[src/rtl/text_pixel_gen_if.sv]
`default_nettype none
// ============================================================================
//  Module      : text_pixel_gen_if
//  Description : Memory-side bus of the text pixel pipeline. It carries the
//                character RAM read port and the font ROM read port. Both
//                memories return data one clock after the address is
//                presented.
//                  charRdAddr  12  char RAM address (row*COLS+col)
//                  charRdData  16  [7:0] code, [11:8] fg, [15:12] bg
//                  fontRdAddr  12  {code, glyphRow}
//                  fontRdData   8  glyph row, bit7 = leftmost pixel
//                master : pixel generator (drives addresses)
//                slave  : memory side (drives read data)
//  Revision    : 1.0  initial release
// ============================================================================
interface text_pixel_gen_if;
    logic [11:0] charRdAddr;
    logic [15:0] charRdData;
    logic [11:0] fontRdAddr;
    logic [7:0]  fontRdData;

    modport master (
        output charRdAddr,
        output fontRdAddr,
        input  charRdData,
        input  fontRdData
    );

    modport slave (
        input  charRdAddr,
        input  fontRdAddr,
        output charRdData,
        output fontRdData
    );
endinterface
`default_nettype wire

[src/rtl/text_pixel_gen.sv]
`default_nettype none
// ============================================================================
//  Module      : text_pixel_gen
//  Description : Text-mode pixel pipeline between VGA timing and the DAC.
//                Each pixel clock the current hCount/vCount is mapped to a
//                character cell, the cell's code/attribute is read from char
//                RAM, the glyph row is read from the font ROM and a 4-bit
//                colour index is produced. visIn/hsyncIn/vsyncIn are delayed
//                by the same 5 clocks so the output stays timing-aligned.
//  Ports       : clk, nrst (async, active low)
//                hCount/vCount[9:0], visIn, hsyncIn, vsyncIn  timing inputs
//                mem (text_pixel_gen_if.master)  char RAM / font ROM reads
//                pixColor[3:0], pixVis, hsyncOut, vsyncOut     outputs
//                cursorCol[6:0], cursorRow[4:0]  (TEXT_CURSOR_EN only)
//  Options     : define TEXT_CURSOR_EN to add a blinking underline cursor
//                (glyph rows 14/15 of the cursor cell forced to fg).
//  Revision    : 1.0  initial release
// ============================================================================
module text_pixel_gen #(
    parameter int COLS         = 80,
    parameter int ROWS         = 30,
    parameter int BLINK_FRAMES = 30
) (
    input  logic              clk,
    input  logic              nrst,
    input  logic [9:0]        hCount,
    input  logic [9:0]        vCount,
    input  logic              visIn,
    input  logic              hsyncIn,
    input  logic              vsyncIn,
`ifdef TEXT_CURSOR_EN
    input  logic [6:0]        cursorCol,
    input  logic [4:0]        cursorRow,
`endif
    text_pixel_gen_if.master  mem,
    output logic [3:0]        pixColor,
    output logic              pixVis,
    output logic              hsyncOut,
    output logic              vsyncOut
);

    // Address arithmetic is fixed at 12 bits; wider grids cannot be addressed.
    if (COLS * ROWS > 4096 || COLS > 128 || BLINK_FRAMES < 2) begin : g_paramCheck
        $error("text_pixel_gen: unsupported COLS/ROWS/BLINK_FRAMES");
    end

    localparam logic [11:0] c_COLS_VEC = 12'(COLS);

    // ------------------------------------------------------------------
    // Cell address: row*COLS built from shifted copies of the row for each
    // set bit of COLS (80 -> row<<6 + row<<4). Wraps mod 4096.
    // ------------------------------------------------------------------
    logic [5:0]  w_row;
    logic [6:0]  w_col;
    logic [11:0] w_rowMul;
    logic [11:0] w_cellAddr;

    assign w_row = vCount[9:4];
    assign w_col = hCount[9:3];

    always_comb begin
        w_rowMul = '0;
        for (int i = 0; i < 12; i++) begin
            if (c_COLS_VEC[i]) begin
                w_rowMul = w_rowMul + ({6'b0, w_row} << i);
            end
        end
    end

    assign w_cellAddr = w_rowMul + {5'b0, w_col};

    // ------------------------------------------------------------------
    // Pipeline registers (suffix = stage that loaded them)
    // ------------------------------------------------------------------
    logic [2:0] r_fineX1, r_fineX2, r_fineX3, r_fineX4;
    logic [3:0] r_glyphRow1, r_glyphRow2;
    logic       r_vis1, r_vis2, r_vis3, r_vis4;
    logic       r_hs1, r_hs2, r_hs3, r_hs4;
    logic       r_vs1, r_vs2, r_vs3, r_vs4;
    logic [3:0] r_fg3, r_fg4;
    logic [3:0] r_bg3, r_bg4;

    logic       w_pixBit;
    logic [3:0] w_color;

`ifdef TEXT_CURSOR_EN
    // ------------------------------------------------------------------
    // Cursor blink: count vsync falling edges, toggle every BLINK_FRAMES.
    // ------------------------------------------------------------------
    localparam int                 c_FRM_W    = $clog2(BLINK_FRAMES);
    localparam logic [c_FRM_W-1:0] c_FRM_LAST = c_FRM_W'(BLINK_FRAMES - 1);

    logic               r_vsPrev;
    logic [c_FRM_W-1:0] r_frameCnt;
    logic               r_cursorOn;
    logic               r_cur1, r_cur2, r_cur3, r_cur4;
    logic               w_cursorHit;

    // Underline occupies glyph rows 14 and 15 of the cursor cell.
    assign w_cursorHit = r_cursorOn && visIn
                      && (w_row == {1'b0, cursorRow})
                      && (w_col == cursorCol)
                      && (vCount[3:1] == 3'b111);

    always_ff @(posedge clk or negedge nrst) begin
        if (!nrst) begin
            r_vsPrev   <= 1'b1;
            r_frameCnt <= '0;
            r_cursorOn <= 1'b1;
            r_cur1     <= 1'b0;
            r_cur2     <= 1'b0;
            r_cur3     <= 1'b0;
            r_cur4     <= 1'b0;
        end else begin
            r_vsPrev <= vsyncIn;
            if (r_vsPrev && !vsyncIn) begin
                if (r_frameCnt == c_FRM_LAST) begin
                    r_frameCnt <= '0;
                    r_cursorOn <= ~r_cursorOn;
                end else begin
                    r_frameCnt <= r_frameCnt + 1'b1;
                end
            end
            r_cur1 <= w_cursorHit;
            r_cur2 <= r_cur1;
            r_cur3 <= r_cur2;
            r_cur4 <= r_cur3;
        end
    end
`endif

    // Final colour select; index ~fineX picks bit 7 for the leftmost pixel.
    always_comb begin
        w_pixBit = mem.fontRdData[~r_fineX4];
        w_color  = w_pixBit ? r_fg4 : r_bg4;
`ifdef TEXT_CURSOR_EN
        if (r_cur4) begin
            w_color = r_fg4;
        end
`endif
    end

    always_ff @(posedge clk or negedge nrst) begin
        if (!nrst) begin
            mem.charRdAddr <= '0;
            mem.fontRdAddr <= '0;
            r_fineX1       <= '0;
            r_fineX2       <= '0;
            r_fineX3       <= '0;
            r_fineX4       <= '0;
            r_glyphRow1    <= '0;
            r_glyphRow2    <= '0;
            r_vis1         <= 1'b0;
            r_vis2         <= 1'b0;
            r_vis3         <= 1'b0;
            r_vis4         <= 1'b0;
            r_hs1          <= 1'b1;
            r_hs2          <= 1'b1;
            r_hs3          <= 1'b1;
            r_hs4          <= 1'b1;
            r_vs1          <= 1'b1;
            r_vs2          <= 1'b1;
            r_vs3          <= 1'b1;
            r_vs4          <= 1'b1;
            r_fg3          <= '0;
            r_fg4          <= '0;
            r_bg3          <= '0;
            r_bg4          <= '0;
            pixColor       <= '0;
            pixVis         <= 1'b0;
            hsyncOut       <= 1'b1;
            vsyncOut       <= 1'b1;
        end else begin
            // S1: cell address out to char RAM, carry pixel context
            mem.charRdAddr <= visIn ? w_cellAddr : 12'd0;
            r_fineX1       <= hCount[2:0];
            r_glyphRow1    <= vCount[3:0];
            r_vis1         <= visIn;
            r_hs1          <= hsyncIn;
            r_vs1          <= vsyncIn;

            // S2: char RAM is reading
            r_fineX2       <= r_fineX1;
            r_glyphRow2    <= r_glyphRow1;
            r_vis2         <= r_vis1;
            r_hs2          <= r_hs1;
            r_vs2          <= r_vs1;

            // S3: glyph row address out to font ROM, capture attributes
            mem.fontRdAddr <= {mem.charRdData[7:0], r_glyphRow2};
            r_fg3          <= mem.charRdData[11:8];
            r_bg3          <= mem.charRdData[15:12];
            r_fineX3       <= r_fineX2;
            r_vis3         <= r_vis2;
            r_hs3          <= r_hs2;
            r_vs3          <= r_vs2;

            // S4: font ROM is reading
            r_fineX4       <= r_fineX3;
            r_fg4          <= r_fg3;
            r_bg4          <= r_bg3;
            r_vis4         <= r_vis3;
            r_hs4          <= r_hs3;
            r_vs4          <= r_vs3;

            // S5: colour out; blanking forces index 0
            pixColor       <= r_vis4 ? w_color : 4'h0;
            pixVis         <= r_vis4;
            hsyncOut       <= r_hs4;
            vsyncOut       <= r_vs4;
        end
    end

endmodule
`default_nettype wire

[src/flat_wrapper.sv]
// flat-port wrapper written by rule: the top's interface ports become plain ports
module text_pixel_gen_flat 
#(
    parameter int COLS         = 80,
    parameter int ROWS         = 30,
    parameter int BLINK_FRAMES = 30
)
  (clk, nrst, hCount, vCount, visIn, hsyncIn, vsyncIn, pixColor, pixVis, hsyncOut, vsyncOut, mem_charRdAddr, mem_fontRdAddr, mem_charRdData, mem_fontRdData);
  text_pixel_gen_if mem_i ();
  input  logic clk;
  input  logic nrst;
  input  logic [9:0] hCount;
  input  logic [9:0] vCount;
  input  logic visIn;
  input  logic hsyncIn;
  input  logic vsyncIn;
  output logic [3:0] pixColor;
  output logic pixVis;
  output logic hsyncOut;
  output logic vsyncOut;
  output wire logic [$bits(mem_i.charRdAddr)-1:0] mem_charRdAddr;
  output wire logic [$bits(mem_i.fontRdAddr)-1:0] mem_fontRdAddr;
  input wire logic [$bits(mem_i.charRdData)-1:0] mem_charRdData;
  input wire logic [$bits(mem_i.fontRdData)-1:0] mem_fontRdData;
  assign mem_charRdAddr = mem_i.charRdAddr;
  assign mem_fontRdAddr = mem_i.fontRdAddr;
  assign mem_i.charRdData = mem_charRdData;
  assign mem_i.fontRdData = mem_fontRdData;
  text_pixel_gen #(.COLS(COLS), .ROWS(ROWS), .BLINK_FRAMES(BLINK_FRAMES)) u_core (.clk(clk), .nrst(nrst), .hCount(hCount), .vCount(vCount), .visIn(visIn), .hsyncIn(hsyncIn), .vsyncIn(vsyncIn), .mem(mem_i), .pixColor(pixColor), .pixVis(pixVis), .hsyncOut(hsyncOut), .vsyncOut(vsyncOut));
endmodule
[config.mk]
export PLATFORM = ihp-sg13g2
export DESIGN_NAME = text_pixel_gen_flat
export DESIGN_NICKNAME = d
export VERILOG_FILES = /design/src/rtl/text_pixel_gen_if.sv /design/src/rtl/text_pixel_gen.sv /design/src/flat_wrapper.sv
export SDC_FILE = /design/constraint.sdc
export NUM_CORES = 1
export LEC_CHECK = 0
export BUFFER_PORTS_ARGS = -buffer_cell sg13g2_buf_2
export CAP_MARGIN = 15
export CELL_PAD_IN_SITES_DETAIL_PLACEMENT = 0
export CELL_PAD_IN_SITES_GLOBAL_PLACEMENT = 1
export CORE_MARGIN = 20
export CORE_UTILIZATION = 44
export CTS_BUF_LIST = sg13g2_buf_8
export DETAILED_ROUTE_END_ITERATION = 8
export GPL_ROUTABILITY_DRIVEN = 0
export GPL_TIMING_DRIVEN = 0
export PLACE_DENSITY_LB_ADDON = 0.05
export SKIP_LAST_GASP = 1
export SYNTH_ARGS = -nofsm -noshare
export SYNTH_HDL_FRONTEND = slang
export SYNTH_SLANG_ARGS = --single-unit
[constraint.sdc]
create_clock -name clk -period 1 [get_ports clk]
set_input_delay 0.05 -clock clk [delete_from_list [all_inputs] [get_ports clk]]
set_output_delay 0.05 -clock clk [all_outputs]
set_load 0.1 [all_outputs]
After elaboration in Yosys (flattened, before gate mapping):

Index checks and enable logic that the tools add are counted.

* register bits: 79
* latch bits: 0
* memory bits (writable): 0
* bits in read-only memories: 0
* bits of input ports: 49
* output and inout bits: 31
* memories: 0

* $add $sub $neg: 2
* multipliers: 0
* div/mod/pow operators: 0
* order comparisons: 1
* eq/ne operators: 0
* shifts and indexed selects: 0
* multiplexer cells: 5
* bitwise gates (word level): 1
* reduce and logical (&&, ||, !) cells: 0

Operator list (number)
* adder 10 x 12 -> 12 bit: 1
* adder 12 x 7 -> 12 bit: 1
* two-way mux 12 bit: 1
* two-way mux 4 bit: 2
* less-than comparator 3 x 4 -> 1 bit (second input constant): 1
* binary-select mux 1 bit (select 3 bit): 1
* NOT 3 bit: 1
* two-way mux 1 bit: 1

Depth between registers and ports, before layout:

Gate-level depths: netlist of the first run.

* word-level depth: 5
* gate-level depth with buffers: 7

Worst setup path before layout of the first run:

No wires, ideal clock.

* kind: register -> register
* start point: register u_core.r_fineX4[2]
* end point: register u_core.pixColor[0]
* arrival time: 832 ps
* slack: 52 ps
* cell stages (with the launch flop): 5
* buffers on the path: 0
* clock period less this slack: 948 ps
* cells stage by stage: dfrbpq_1 > mux4_1 > mux2_1 > mux2_1 > and2_1

* word-level cells in the longest chain between the ends: 5

RTL lines
* start: declaration: line text_pixel_gen.sv:75 `logic [2:0] r_fineX1, r_fineX2, r_fineX3, r_fineX4;`
* start signal: assignment: line text_pixel_gen.sv:199 `r_fineX4 <= r_fineX3;`
* NOT 3 bit: line text_pixel_gen.sv:134 `w_pixBit = mem.fontRdData[~r_fineX4];`
* binary-select mux 1 bit (select 3 bit): line text_pixel_gen.sv:134
* two-way mux 1 bit (implied by the code): line text_pixel_gen.sv:134
* two-way mux 4 bit: line text_pixel_gen.sv:135 `w_color = w_pixBit ? r_fg4 : r_bg4;`
* two-way mux 4 bit: line text_pixel_gen.sv:207 `pixColor <= r_vis4 ? w_color : 4'h0;`
* end signal: assignment: line text_pixel_gen.sv:207
* end: declaration: line text_pixel_gen.sv:36 `output logic [3:0] pixColor,`

Every way passes these cells. The select of a mux whose other input is x is not followed.

Worst setup path in the final report of the first run:

* start point: register u_core.r_fineX4[2]
* end point: register u_core.pixColor[2]

The elaborated chain is that of the path after synthesis.

==> flow_metrics.tcl, run 1 <==
set metrics [dict create \
    grt_pass1_wl_um 12320 \
    drive_above_1_share_pct 32.09 \
    h-tree-depth 4 \
    drc_errors 0 \
    dieWidth_um 146.1 \
    fin_nets 371 \
    synth_top_area_share_pct 78.19 \
    vdd_drop_max_mv 9.825 \
    cp_cell_sequence "mux4_1, mux2_2, mux2_1, and2_1" \
    rsz0062_at_grt "yes" \
    hp-class "input port to flop" \
    wl_metal4_um 19 \
    required_ps 1110 \
    num-fill-cells 515 \
    clk_latency_ps 220 \
    maxCapViolCount 0 \
    hold_path_startpoint "vCount[7]" \
    dr_wl_metal3_um 3283 \
    clock-sinks 79 \
    synth_area_leaders "dfrbpq_1, xnor2_1, mux2_1" \
    rows 27 \
    hpwl_um 5628 \
    cpMaxStageDelayCell "mux4_1" \
    finalWirelength_um 7738 \
    clk_pin_slew_ps 30 \
    synth_largest_area_cell "dfrbpq_1" \
    cp-end-kind "flop" \
    ant_nets 0 \
    drv_fanout 1 \
    fin_setup_tns_ps 0 \
    critical_path_class "flop to flop" \
    yosysSeqAreaShare_pct 78.19 \
    dieHeight_um 146.1 \
    synth_common_cells "dfrbpq_1, nor2_1, o21ai_1" \
    post-route-min-period_ps 968.8 \
    arrival_ps 1070 \
    synth_ff_type "dfrbpq_1" \
    power_density_nw_per_um2 1067 \
    pin_count 80 \
    firstDrtPassIters 4 \
    antenna_cells 0 \
    yosysMostFrequentCell "dfrbpq_1" \
    overflow 0 \
    syn-cell-area_sq_um 4950 \
    crit_buf_inv 0 \
    cp_max_fo 4 \
    start_util_pct 45.93 \
    drv_slew 0 \
    grt_start_max_net_pins 17 \
    finalClockSkew_ps 6.221 \
    syn-num-nets 227 \
    dieArea_sq_um 21330 \
    critical_path.max_stage_delay_ps 230 \
    syn_area_per_cell_sq_um 27.81 \
    cts_tree "done" \
    synth_cells 178 \
    relSlewSlack_pct 90.06 \
    wire_per_inst_um 24.11 \
    io_buffers 76 \
    finalSetupViolCount 0 \
    wl_metal2_um 4435 \
    area_growth_pct 35.04 \
    start_kind "flop" \
    min_period_over_period_pct 96.88 \
    crit_family "multiplexers" \
    worst_pin_slew_ps 249.4 \
    r2r-start "u_core.r_fineX4[2]" \
    fmax_mhz 1032 \
    cts-root-buf "buf_8" \
    via_per_inst 5.047 \
    grt_pass1_vias 1832 \
    critPathLaunch "u_core.r_fineX4[2]" \
    yosys_warnings 1 \
    hold_viol 0 \
    fin_util_pct 62.02 \
    cts_buffers 17 \
    grt.total_usage_pct 5.361 \
    cts_buffer_depth 2 \
    power_leakage_uw 0.3125 \
    grt_antenna_before_repair 0 \
    violations "max-fanout violations" \
    well_tap_count 0 \
    vias 1620 \
    ys_seq_elements 79 \
    drt_iter0_drc 49 \
    status "complete, but fails checks" \
    ys_types 23 \
    core-area_sq_um 10780 \
]
## repair_timing
item | 4_1_cts | 5_1_grt
hold buffers | 30 | 0
setup buffers | 1 | 0
endpoints found under the hold margin | 30 | 0
gates resized for setup | 2 | 2
pin swaps | 1 | 1
setup endpoints to repair | 5 | 4
## cell families after synthesis
group | synth area share (%)
DFF | 78.19
and+or+nand+nor | 7.698
AOI/OAI and AO/OA | 3.739
buffers and inverters | 2.823
xor gates and xnor gates | 3.812
muxes | 3.739
## registers in the layout (all words and copies together) (netlist names), 3 cells and up
signal	cells
u_core.r_fineX4	3
u_core.r_fineX3	3
u_core.mem.fontRdAddr	12
u_core.r_bg4	4
u_core.r_fg3	4
u_core.r_glyphRow2	4
u_core.pixColor	4
u_core.r_bg3	4
u_core.r_glyphRow1	4
u_core.r_fineX2	3
u_core.r_fineX1	3
u_core.mem.charRdAddr	12
u_core.r_fg4	4
## per-layer routing
| layer | track usage (%) | vias to the layer above | share of wire, % |
|---|---|---|---|
| Metal5 | 0 | - | 0 |
| Metal4 | 0 | 0 | 0.25 |
| Metal3 | 8.249 | 6 | 42 |
| Metal2 | 13.88 | 671 | 57 |
| Metal1 | - | 943 | - |
## final cells by class
class,count,area [sq um],area share (%)
clock inverters,1,5.443,0.08143
flip-flops and latches,79,3872,57.93
multi-input cells,84,945.3,14.14
clock buffers,17,401.0,5.999
repair buffers,125,1321,19.76
plain buffers,5,85.28,1.276
inverters,10,54.43,0.8143
## power breakdown
part | internal [uW] | switching, uW
combinational | 266 | 490
clock | 1240 | 733
sequential | 4380 | 24.5
total | 5890 | 1250
## tightest hold or removal path: cells and delay by family
family	cells	cell delay, ps
AO/OA/AOI/OAI	1	60
buffers and inverters	1	60
AND/OR/NAND/NOR	1	40
## worst paths after layout
path                       depth (start not counted)                         to  slack, ps
max in group asynchronous                          4               u_core.r_hs2        290
min in group asynchronous                          2   u_core.mem.charRdAddr[8]        160
min                                                3  u_core.mem.charRdAddr[11]         30
max reg2reg                                        4         u_core.pixColor[2]         30
min reg2reg                                        0              u_core.r_vis4        190
max                                                4         u_core.pixColor[2]         30
## per-stage QoR
stage	hold WS, ps	area (sq um)	std cells	power (uW)	setup slack [ps]
after floorplan	82.23	4950	178	4903	51.59
after global routing	24.03	6684	321	7356	-8.008
after CTS	18.05	6679	321	7193	6.010
after detailed placement	141.1	5770	272	5124	-319.5
final	26.21	6684	321	7133	31.17
after global placement	141.0	5639	254	5109	-228.2
## layout by cell type, fill, tap and decap left out, types with 4 or more instances in the layout
master / instances
a21oi_1: 4
and2_1: 10
buf_1: 17
buf_2: 79
buf_8: 19
dfrbpq_1: 78
dlygate4sd3_1: 30
inv_1: 11
mux2_1: 5
nand2_1: 6
nand3_1: 5
nor2_1: 11
o21ai_1: 12
xnor2_1: 9
xor2_1: 4
Note: power is estimated with default switching activity, not from simulation.
==> inputs of run 2 (changes only) <==
--- a/config.mk
+++ b/config.mk
@@ -12,6 +12,7 @@
 export CORE_MARGIN = 20
 export CORE_UTILIZATION = 44
 export CTS_BUF_LIST = sg13g2_buf_8
+export CTS_CLUSTER_SIZE = 6
 export DETAILED_ROUTE_END_ITERATION = 8
 export GPL_ROUTABILITY_DRIVEN = 0
 export GPL_TIMING_DRIVEN = 0
==> constraint.sdc (replaced) <==
create_clock -name clk -period 1 [get_ports clk]
set_input_delay 0.2 -clock clk [delete_from_list [all_inputs] [get_ports clk]]
set_output_delay 0.2 -clock clk [all_outputs]
set_load 0.1 [all_outputs]
==> flow_metrics.tcl, run 2 (same netlist as run 1, synthesis figures left out) <==
set metrics [dict create \
    status "complete, but fails checks" \
    violations "max-fanout violations" \
    hp-class "input port to flop" \
    grt.total_usage_pct 5.305 \
    rows 27 \
    grt_antenna_before_repair 0 \
    arrival_ps 1070 \
    io_buffers 76 \
    power.clock.fraction_pct 27.8 \
    wire_per_inst_um 25.60 \
    critical_path_class "flop to flop" \
    well_tap_count 0 \
    fin_nets 349 \
    hpwl_um 5856 \
    clk_latency_ps 220 \
    fmax_mhz 1040 \
    power_leakage_uw 0.3247 \
    dp.cells 273 \
    hold_buffers 0 \
    antenna_cells 0 \
    post-route-min-period_ps 962.0 \
    grt_pass1_wl_um 12020 \
    ant_nets 0 \
    p_switching_uw 1247 \
    min_period_over_period_pct 96.20 \
    switching_share_pct 17.57 \
    core-area_sq_um 10780 \
    fin_setup_tns_ps 0 \
    dieWidth_um 146.1 \
    combPwrFrac_pct 10.1 \
    seq_power_share_pct 62.1 \
    vias 1555 \
    drive_above_1_share_pct 36.45 \
    fin_ws_ps 38.03 \
    hold_viol 0 \
    pre_cts_ws_ps -471.4 \
    start_util_pct 45.93 \
    grt_start_max_net_pins 17 \
    drt_iter0_drc 55 \
    finalSetupViolCount 0 \
    fin_total_pwr_uw 7098 \
    h-tree-depth 4 \
    maxCapViolCount 0 \
    drv_fanout 1 \
    start_kind "flop" \
    rsz0062_at_grt "yes" \
    clk_pin_slew_ps 30 \
    worst_pin_slew_ps 224.1 \
    overflow 0 \
    cts_buffer_depth 2 \
    clock-sinks 79 \
    vdd_drop_max_mv 9.731 \
    required_ps 1100 \
    pin_count 80 \
    relSlewSlack_pct 91.06 \
    power_density_nw_per_um2 1115 \
    layout_commonest_cell "buf_2" \
    cts_buffers 17 \
    finalClockSkew_ps 2.587 \
    cts-root-buf "buf_8" \
    final-instance-count-excl-fill 299 \
    dieHeight_um 146.1 \
    cp_max_fo 4 \
    area_growth_pct 28.56 \
    cts_tree "done" \
    via_per_inst 5.201 \
    final_cell_mix "buf_2, dfrbpq_1, buf_8" \
    firstDrtPassIters 4 \
    drv_slew 0 \
    p_int_uw 5851 \
    cp-end-kind "flop" \
    fin_util_pct 59.04 \
    drc_errors 0 \
    grt_pass1_vias 1765 \
    reg_top3 "u_core.mem.charRdAddr (12), u_core.mem.fontRdAddr (12)" \
    finalWirelength_um 7653 \
    dieArea_sq_um 21330 \
]
## run 2: changes by cell type in the layout (fill, tap and decap cells not counted), sizes merged
cell / change
buf: +8
dlygate4sd3: -30
## run 2: final cells by class
class / count / area (sq um)
clock buffers: 17 / 401.0
fillers: 542 / 4414
plain buffers: 5 / 107.1
flip-flops and latches: 79 / 3872
clock inverters: 1 / 5.443
multi-input cells: 84 / 945.3
inverters: 10 / 54.43
repair buffers: 103 / 978.0
## run 2: critical path: stages (launching register included)
cell      delay [ps]
dfrbpq_2         210
mux4_1           230
mux2_2           180
mux2_1           150
and2_1            80
## run 2: power groups by stage
stage / Sequential (uW) / Clock [uW] / Combinational [uW]
2_1_floorplan: 4730 / 0 / 174
3_3_place_gp: 4440 / 0 / 671
3_5_place_dp: 4440 / 0 / 692
4_1_cts: 4410 / 2040 / 703
5_1_grt: 4420 / 2140 / 760
6_report: 4410 / 1980 / 714
## run 2: final timing paths
| check | from | to | slack [ps] | cells after the start |
|---|---|---|---|---|
| setup / recovery | u_core.r_fineX4[2] | u_core.pixColor[1] | 40 | 4 |
| hold / removal | mem_charRdData[10] | u_core.r_fg3[2] | 70 | 1 |
| setup reg to reg | u_core.r_fineX4[2] | u_core.pixColor[1] | 40 | 4 |
| hold reg to reg | u_core.r_fineX1[0] | u_core.r_fineX2[0] | 190 | 0 |
| max in group asynchronous | nrst | u_core.mem.fontRdAddr[2] | 90 | 5 |
| min in group asynchronous | nrst | u_core.r_hs1 | 280 | 2 |
## run 2: per-layer routing
metal / GRT usage [%] / vias to the layer above / routed length (um)
Metal1: - / 899 / -
Metal2: 13.30 / 651 / 4248
Metal3: 8.494 / 5 / 3393
Metal4: 0 / 0 / 10
Metal5: 0 / - / 0
## run 2: through the flow
stage,instance area (sq um),hold slack (ps)
global placement,5661,183.7
finish,6363,66.18
global route,6363,38.33
detailed placement,5799,184.2
floorplan,4971,183.6
CTS,6267,53.01
## run 2: what timing repair did
item | CTS | global route
setup buffers | 5 | 3
gates resized for setup | 8 | 13
endpoints found under the setup margin | 14 | 8
pin swaps | 2 | 5
==> inputs of run 3 (changes only) <==
--- a/config.mk
+++ b/config.mk
@@ -10,13 +10,13 @@
 export CELL_PAD_IN_SITES_DETAIL_PLACEMENT = 0
 export CELL_PAD_IN_SITES_GLOBAL_PLACEMENT = 1
 export CORE_MARGIN = 20
-export CORE_UTILIZATION = 44
+export CORE_UTILIZATION = 40
 export CTS_BUF_LIST = sg13g2_buf_8
 export CTS_CLUSTER_SIZE = 6
 export DETAILED_ROUTE_END_ITERATION = 8
 export GPL_ROUTABILITY_DRIVEN = 0
 export GPL_TIMING_DRIVEN = 0
-export PLACE_DENSITY_LB_ADDON = 0.05
+export PLACE_DENSITY = 0.76
 export SKIP_LAST_GASP = 1
 export SYNTH_ARGS = -nofsm -noshare
 export SYNTH_HDL_FRONTEND = slang
==> constraint.sdc (replaced) <==
create_clock -name clk -period 0.8 [get_ports clk]
set_input_delay 0.16 -clock clk [delete_from_list [all_inputs] [get_ports clk]]
set_output_delay 0.16 -clock clk [all_outputs]
set_load 0.1 [all_outputs]
==> flow_metrics.tcl, run 3 (same netlist as run 1, synthesis figures left out) <==
set metrics [dict create \
    clk_latency_ps 220 \
    vias 1639 \
    drt_iter0_drc 80 \
    overflow 0 \
    grt_start_max_net_pins 17 \
    vdd_drop_max_mv 43.64 \
    r2r_end "u_core.pixColor[0]" \
    finalWirelength_um 8115 \
    drv_fanout 1 \
    cp-end-kind "flop" \
    dieWidth_um 151.2 \
    pin_count 80 \
    seq_power_share_pct 60.7 \
    combPwrFrac_pct 10.6 \
    drc_errors 0 \
    finalSetupViolCount 8 \
    reg_top3 "u_core.mem.charRdAddr (12), u_core.mem.fontRdAddr (12)" \
    use_metal3_pct 7.179 \
    rr_worst_depth 4 \
    rrSetupSlack_ps -170 \
    min_period_over_period_pct 121.3 \
    cts_tree "done" \
    rsz0062_at_grt "yes" \
    fin_total_pwr_uw 9083 \
    grt.total_usage_pct 4.991 \
    required_ps 910 \
    dieHeight_um 151.2 \
    worst_pin_slew_ps 223.6 \
    maxCapViolCount 0 \
    h-tree-depth 4 \
    finalClockSkew_ps 4.217 \
    via_per_inst 5.203 \
    p_switching_uw 1659 \
    area_growth_pct 35.52 \
    fin_util_pct 57.16 \
    power_leakage_uw 0.3688 \
    antenna_cells 0 \
    start_util_pct 42.18 \
    final_cell_mix "dfrbpq_1, buf_2, inv_1" \
    arrival_ps 1080 \
    drv_slew 0 \
    firstDrtPassIters 5 \
    cts-root-buf "buf_8" \
    cp_max_fo 4 \
    fin_ws_ps -170.4 \
    core-area_sq_um 11740 \
    dieArea_sq_um 22870 \
    regArea_sq_um 3872 \
    fin_hold_ws_ps 23.59 \
    cts_buffers 17 \
    metal4_usage_pct 0 \
    clock-sinks 79 \
    clk_pin_slew_ps 30 \
    violations "max-fanout violations, negative setup slack" \
    grt_pass1_vias 1790 \
    hpwl_um 5906 \
    relSlewSlack_pct 91.08 \
    grt-busiest-layer "Metal2" \
    critPathLaunch "u_core.r_fineX4[2]" \
    post-route-min-period_ps 970.4 \
    io_buffers 76 \
    cts_buffer_depth 2 \
    grt_use_metal2_pct 13.58 \
    well_tap_count 0 \
    crit_end "u_core.pixColor[0]" \
    multiInputGateArea_sq_um 978.0 \
    rows 28 \
    hp-class "input port to flop" \
    num-fill-cells 611 \
    status "complete, but fails checks" \
    fin_nets 351 \
    power.clock.fraction_pct 28.7 \
    grt_antenna_before_repair 0 \
    ant_nets 0 \
    switching_share_pct 18.26 \
    r2r-start "u_core.r_fineX4[2]" \
    power_density_nw_per_um2 1354 \
    critical_path_class "flop to flop" \
    start_kind "flop" \
    hold_viol 0 \
    grt_pass1_wl_um 12280 \
    drive_above_1_share_pct 36.83 \
    wire_per_inst_um 25.76 \
    fmax_mhz 1031 \
    p_int_uw 7424 \
    layout_commonest_cell "dfrbpq_1" \
]
## run 3: cell count changes in the layout (fill, tap and decap cells not counted), sizes merged
| cell | delta |
|---|---|
| inv | +14 |
| dlygate4sd3 | +4 |
| buf | -2 |
## run 3: layout make-up
| class | count | share of cell area [%] |
|---|---|---|
| sequential | 79 | 57.72 |
| inverter | 10 | 0.8115 |
| clock buffer | 17 | 5.978 |
| timing repair buffer | 105 | 17.77 |
| buffer | 5 | 1.920 |
| multi-input combinational | 84 | 14.58 |
| clock inverter | 15 | 1.217 |
## run 3: layer usage
layer   vias to the layer above  wire (um)
Metal1                      917          -
Metal2                      702       4803
Metal3                       20       3203
Metal4                        0        107
Metal5                        -          0
## run 3: worst min-delay path by stage
stage / slack [ps] / end / startpoint / cells past startpoint
after detailed placement: 180 / u_core.mem.fontRdAddr[0] / u_core.r_glyphRow2[0] / 0
after floorplan: 180 / u_core.r_fineX4[2] / u_core.r_fineX3[2] / 0
after global routing: 0.7 / u_core.r_bg3[3] / mem_charRdData[15] / 1
final: 20 / u_core.r_fg3[3] / mem_charRdData[11] / 1
after CTS: 9 / u_core.r_glyphRow1[1] / vCount[1] / 1
after global placement: 180 / u_core.r_glyphRow2[0] / u_core.r_glyphRow1[0] / 0
## run 3: worst max-delay path, cell delays in order, from the launching register on
cell and delay (ps):
dfrbpq_2 210, mux4_1 230, mux2_2 180, mux2_1 150, and2_1 90
## run 3: stage by stage
stage | worst slack (ps) | std cells | cell area [sq um] | TNS [ps]
after floorplan | -219.7 | 178 | 4975 | -930.2
after global placement | -509.5 | 254 | 5665 | -40910
after detailed placement | -639.3 | 271 | 5788 | -11350
after CTS | -182.8 | 311 | 6512 | -843.0
after global routing | -215.1 | 315 | 6708 | -1211
final | -170.4 | 315 | 6708 | -833.5
## run 3: power groups by stage
stage          sequential (uW)  clock, uW  combinational [uW]
2_1_floorplan             5920          0                 219
3_3_place_gp              5550          0                 838
3_5_place_dp              5550          0                 864
4_1_cts                   5510       2680                 923
5_1_grt                   5520       2830                1020
6_report                  5510       2610                 965
## run 3: what timing repair did
item | 4_1_cts | 5_1_grt
pin swaps | 9 | 5
setup buffers | 8 | 0
hold buffers | 0 | 4
hold endpoints to repair | 0 | 4
resized for setup | 22 | 23
setup endpoints to repair | 27 | 31
